**config.mk**
```make
export PLATFORM = asap7
export DESIGN_NAME = regfile_sb
export DESIGN_NICKNAME = d
export VERILOG_FILES = /design/src/rtl/regfile_pkg.sv /design/src/rtl/regfile_pend_ctr.sv /design/src/rtl/regfile_sb.sv
export SDC_FILE = /design/constraint.sdc
export NUM_CORES = 2
export LEC_CHECK = 0
export ABC_AREA = 1
export BUFFER_PORTS_ARGS = -buffer_cell BUFx2_ASAP7_75t_R
export CAP_MARGIN = 20
export CORE_MARGIN = 3
export CORE_UTILIZATION = 55
export CORNER = BC
export DETAILED_ROUTE_END_ITERATION = 7
export GPL_TIMING_DRIVEN = 0
export PLACE_DENSITY = 0.73
export SETUP_SLACK_MARGIN = 5.0
export SYNTH_ARGS = -nofsm -noshare
export SYNTH_HDL_FRONTEND = slang
export SYNTH_SLANG_ARGS = --single-unit
```
**constraint.sdc**
```tcl
# times in ps, capacitances in fF
create_clock -name CLK -period 470 [get_ports CLK]
set_input_delay 0 -clock CLK [delete_from_list [all_inputs] [get_ports CLK]]
set_output_delay 0 -clock CLK [all_outputs]
set_load 10 [all_outputs]
```
**src/rtl/regfile_pkg.sv**
```systemverilog
// regfile_sb shared defaults and types.
// Define REGFILE_BYPASS_EN for same-cycle writeback forwarding.
package regfile_pkg;

    localparam int XLEN   = 32;
    localparam int NREG   = 32;
    localparam int AW     = $clog2(NREG);
    localparam int PEND_W = 2;

    typedef logic [XLEN-1:0]   word_t;
    typedef logic [AW-1:0]     reg_idx_t;
    typedef logic [PEND_W-1:0] pend_t;

    localparam pend_t PEND_MAX = {PEND_W{1'b1}};

endpackage

```
**src/rtl/regfile_pend_ctr.sv**
```systemverilog
// Saturating pending-write counter for one register.
// Holds at full on inc and at zero on dec; inc+dec together cancel.
module regfile_pend_ctr #(
    parameter int W = regfile_pkg::PEND_W
) (
    input  logic         CLK,
    input  logic         RST_N,
    input  logic         inc,
    input  logic         dec,
    output logic [W-1:0] count,
    output logic         nonzero,
    output logic         full
);
    import regfile_pkg::*;

    logic up;
    logic dn;

    assign nonzero = (count != '0);
    assign full    = &count;
    assign up      = inc && !full;
    assign dn      = dec && nonzero;

    always_ff @(posedge CLK or negedge RST_N) begin
        if (!RST_N) begin
            count <= '0;
        end else if (up && !dn) begin
            count <= count + W'(1);
        end else if (dn && !up) begin
            count <= count - W'(1);
        end
    end

endmodule

```
**src/rtl/regfile_sb.sv**
```systemverilog
// Register file with per-register pending-write scoreboard.
// Define REGFILE_BYPASS_EN to forward writeback data/busy to readers.
module regfile_sb #(
    parameter int XLEN   = regfile_pkg::XLEN,
    parameter int NREG   = regfile_pkg::NREG,
    parameter int AW     = $clog2(NREG),
    parameter int PEND_W = regfile_pkg::PEND_W
) (
    input  logic            CLK,
    input  logic            RST_N,
    input  logic [AW-1:0]   rs1,
    input  logic [AW-1:0]   rs2,
    output logic [XLEN-1:0] RFrs1,
    output logic [XLEN-1:0] RFrs2,
    output logic            rs1_busy,
    output logic            rs2_busy,
    input  logic            iss_valid,
    input  logic [AW-1:0]   iss_rd,
    output logic            iss_ready,
    input  logic [AW-1:0]   rd,
    input  logic [XLEN-1:0] DataWr,
    input  logic            RFWr,
    output logic            wb_err
);
    import regfile_pkg::*;

    logic [XLEN-1:0]             rf [NREG];
    logic [NREG-1:0][PEND_W-1:0] cnt;
    logic [NREG-1:0]             nz;
    logic [NREG-1:0]             full;
    logic                        wr_en;
    logic                        iss_acc;

    assign wr_en     = RFWr && (rd != '0);
    assign iss_ready = (iss_rd == '0) || !full[iss_rd];
    assign iss_acc   = iss_valid && iss_ready;

    // x0 has no counter: never busy, never full
    assign cnt[0]  = '0;
    assign nz[0]   = 1'b0;
    assign full[0] = 1'b0;

    for (genvar i = 1; i < NREG; i++) begin : g_ctr
        regfile_pend_ctr #(
            .W(PEND_W)
        ) u_ctr (
            .CLK    (CLK),
            .RST_N  (RST_N),
            .inc    (iss_acc && (iss_rd == AW'(i))),
            .dec    (wr_en && (rd == AW'(i))),
            .count  (cnt[i]),
            .nonzero(nz[i]),
            .full   (full[i])
        );
    end

    always_ff @(posedge CLK or negedge RST_N) begin
        if (!RST_N) begin
            for (int i = 0; i < NREG; i++) begin
                rf[i] <= '0;
            end
        end else if (wr_en) begin
            rf[rd] <= DataWr;
        end
    end

    always_ff @(posedge CLK or negedge RST_N) begin
        if (!RST_N) begin
            wb_err <= 1'b0;
        end else if (wr_en && !nz[rd]) begin
            wb_err <= 1'b1;
        end
    end

    logic [XLEN-1:0] rd1;
    logic [XLEN-1:0] rd2;
    logic            bz1;
    logic            bz2;

    assign rd1 = (rs1 == '0) ? '0 : rf[rs1];
    assign rd2 = (rs2 == '0) ? '0 : rf[rs2];
    assign bz1 = (rs1 != '0) && (cnt[rs1] != '0);
    assign bz2 = (rs2 != '0) && (cnt[rs2] != '0);

`ifdef REGFILE_BYPASS_EN
    logic hit1;
    logic hit2;

    assign hit1 = wr_en && (rd == rs1);
    assign hit2 = wr_en && (rd == rs2);

    // a hit reader sees the retire as already done
    assign RFrs1    = hit1 ? DataWr : rd1;
    assign RFrs2    = hit2 ? DataWr : rd2;
    assign rs1_busy = hit1 ? (cnt[rs1] > PEND_W'(1)) : bz1;
    assign rs2_busy = hit2 ? (cnt[rs2] > PEND_W'(1)) : bz2;
`else
    assign RFrs1    = rd1;
    assign RFrs2    = rd2;
    assign rs1_busy = bz1;
    assign rs2_busy = bz2;
`endif

endmodule

```
==> impl_results.md <==
* Status: finished with violations
* Failing checks: max-slew violations
* WL final at 54.1 mm
* Yosys top cell area share at 0.395
* Initial core utilization at 0.554
* Yosys cell types at 43
* Largest net degree at the start of global routing at 123
* DP Worst Slack at 154 ps
* Antenna cell count at 0
* Setup Skew at 9.75 ps
* Die height at 48.9 um
* Worst hold-check path type: input port to asynchronous set/reset pin
* Area Overhead vs Synth at 11.7%
* Seq cells post-synth at 1,055
* RSZ-0062 raised after global routing: false
* Sequential power share at 0.401
* Hold Fails Final Rpt at 0
* Crit path max fanout at 103
* GP Congestion at 0.871
* Final worst slack at 69.6 ps
* Root Driver: BUFx16f
* Final non-filler cell total at 9,599
* Slew margin rel. at -0.142
* Crit path launch: RST_N
* Static leakage at 533 nW
* Vias in the first global route at 78,800
* WP data arrival at 503 ps
* Net Sw Frac at 0.388
* Share of cells above drive strength 1 at 0.224
* Synth top area cells: DFFASRHQNx1, AO21x1, NOR2x1, OA21x2, BUFx2
* Final period util at 0.852
* Max Slew Vio Count at 159
* Antenna violation net count after detailed routing at 0
* Gr ovfl total at 0
* DP HPWL at 39.0 mm
* Layout net count at 9,213
* Drt pass-1 iters at 8
* Part of the Yosys area used for sequential elements at 0.395
* GRT Util Overall at 0.256
* P_sw at 4.88 mW
* Vias post-DR at 102,000
* Post-CTS setup buffers at 0
* Max cap viols at 0
* Total die area at 2390 sq um
* Drt drc at 0
* Ys Warns at 1
* Critical Path End Type: asynchronous set/reset pin
* Pwr dens at 11,100 nW/um^2
* Synthesized cell area at 1010 sq um
* TritonCTS Sinks at 1,055
* Slew @ Worst Pin at 365 ps
* Clock power share at 0.245
* Max VDD drop at 8360 uV
* Syn_area_per_cell at 0.132 sq um
* Port-buffer cells at 94
* Wire per inst at 5.63 um
* CTS tree: done
* Cell count after placement at 9,236
* CTS Buffer Depth at 3
* Yosys top cell by area: DFFASRHQNx1
* First-pass GRT wire length at 67.3 mm
* Worst Setup Path Type: input port to asynchronous set/reset pin
* DIE WIDTH at 48.9 um
* Logic pwr share at 0.355
* Required @ worst endpoint at 573 ps
* Crit start category: input port
* Cells after synthesis at 7,682
* TritonCTS Buffers at 55
* Crit Reg-Reg Startpoint: g_ctr[22].u_ctr.count[0]
* Drt via density at 10.7
* Ys flop type: DFFASRHQNx1
* Ports at 124
* Setup Viol. Count Final at 0
* Final Critical Period at 400 ps
* Hold buffer count at cts at 260
* Initial drt markers at 4,899
* Rows at 158
* H-tree depth at 2
* Clk slew on worst S/H paths at 15 ps
* Fmax at 2500 MHz
* Internal at 7.69 mW
* Core ar. at 1830 sq um
* CTS resizes at 0
* Async SR Flop Fraction at 1.00
* Worst skew pair latency at 85 ps
## worst paths after layout
check | end | slack, ps | cells past startpoint
max in group CLK | RFrs1[20] | 118 | 10
setup / recovery | g_ctr[14].u_ctr.count[0] | 70 | 9
hold reg to reg | rf[732] | 51 | 2
min in group CLK | rf[313] | 10 | 7
setup reg to reg | g_ctr[26].u_ctr.count[1] | 183 | 14
hold / removal | rf[786] | 3 | 6
## power by group through the flow
| stage | clock [mW] | combinational [mW] | sequential [mW] |
|---|---|---|---|
| 3_3_place_gp | 0 | 4.11 | 5.27 |
| 6_report | 3.08 | 4.46 | 5.04 |
| 3_5_place_dp | 0 | 4.17 | 5.04 |
| 4_1_cts | 3.01 | 4.25 | 4.98 |
| 2_1_floorplan | 0 | 3.34 | 4.81 |
| 5_1_grt | 3.10 | 4.44 | 5.03 |
## per-layer routing
metal / global-route usage / up-vias / wire length, um
M7: 0.0223 / - / 665
M6: 0.0448 / 314 / 2380
M5: 0.178 / 1856 / 6920
M4: 0.221 / 5799 / 12700
M3: 0.423 / 15800 / 20400
M2: 0.428 / 50500 / 11000
M1: - / 28100 / -
## area by class of cell
type / count / area [sq um]
Fill cell: 9872 / 698
Multi-Input combinational cell: 5121 / 520
Sequential cell: 1055 / 400
Buffer: 728 / 58.2
Tie cell: 1055 / 46.1
Inverter: 777 / 34.4
Timing Repair Buffer: 364 / 29.5
Clock buffer: 70 / 25.7
Tap cell: 396 / 11.5
Clock inverter: 33 / 5.32
## through the flow
step	TNS [ps]	power, mW	hold WS, ps	instance area [sq um]	util
floorplan	0	8.15	-16.9	1060	-
global placement	-938614	9.38	25.9	1080	0.589
detailed placement	0	9.21	9.21	1080	0.591
CTS	0	12.2	0.173	1130	0.618
global route	0	12.6	9.83	1130	0.618
finish	0	12.6	3.43	1130	0.618
## cell families after synthesis
group	synth area share
buffers and inverters	0.0915
AOI/OAI and AO/OA	0.335
xor gates and xnor gates	0.000317
and+or+nand+nor	0.178
other	0.0000432
DFF	0.395
## placed cells by master (no fill, tap or decap), types with 8 or more instances in the layout
master          n
BUFx24         53
BUFx2        1016
BUFx12f        18
NAND3x2        30
AND2x2         47
AO221x1       264
OR2x2          29
DFFASRHQNx1  1055
BUFx8           8
AO22x1         26
TIEHIx1      1055
NAND2x2        74
AND3x1        212
AOI211x1       13
INVx1         760
AOI21x1       181
AO21x1       1801
BUFx6f          9
AOI221x1       61
NOR3x1         30
BUFx3          31
OA21x2        487
INVx5           9
OA211x2       168
INVx3          10
AO32x1         18
OAI22x1        15
INVx2          14
AOI22x1        19
OAI21x1       220
BUFx16f        12
NAND2x1       223
NOR2x1       1078
NAND3x1        90
## state kept, by name, indices dropped and copies added, names as in the netlist
register	cells
g_ctr.u_ctr.count	62
wb_err	1
rf	992
## synth_stat cells, types with 31 or more instances
master          n
AO21x1       1801
NOR2x1       1078
DFFASRHQNx1  1055
INVx1         760
BUFx2         657
OA21x2        487
AO221x1       264
NAND2x1       223
OAI21x1       220
AND3x1        212
AOI21x1       181
OA211x2       168
NAND3x1        90
NAND2x2        74
AOI221x1       61
AND2x2         47
BUFx3          31
## critical path, stage by stage
cell,delay [ps]
BUFx2,10
BUFx2,12
BUFx2,12
BUFx8,15
BUFx2,12
BUFx2,60
BUFx16f,41
BUFx16f,35
BUFx16f,46
Power figures use the tool's default switching activity.
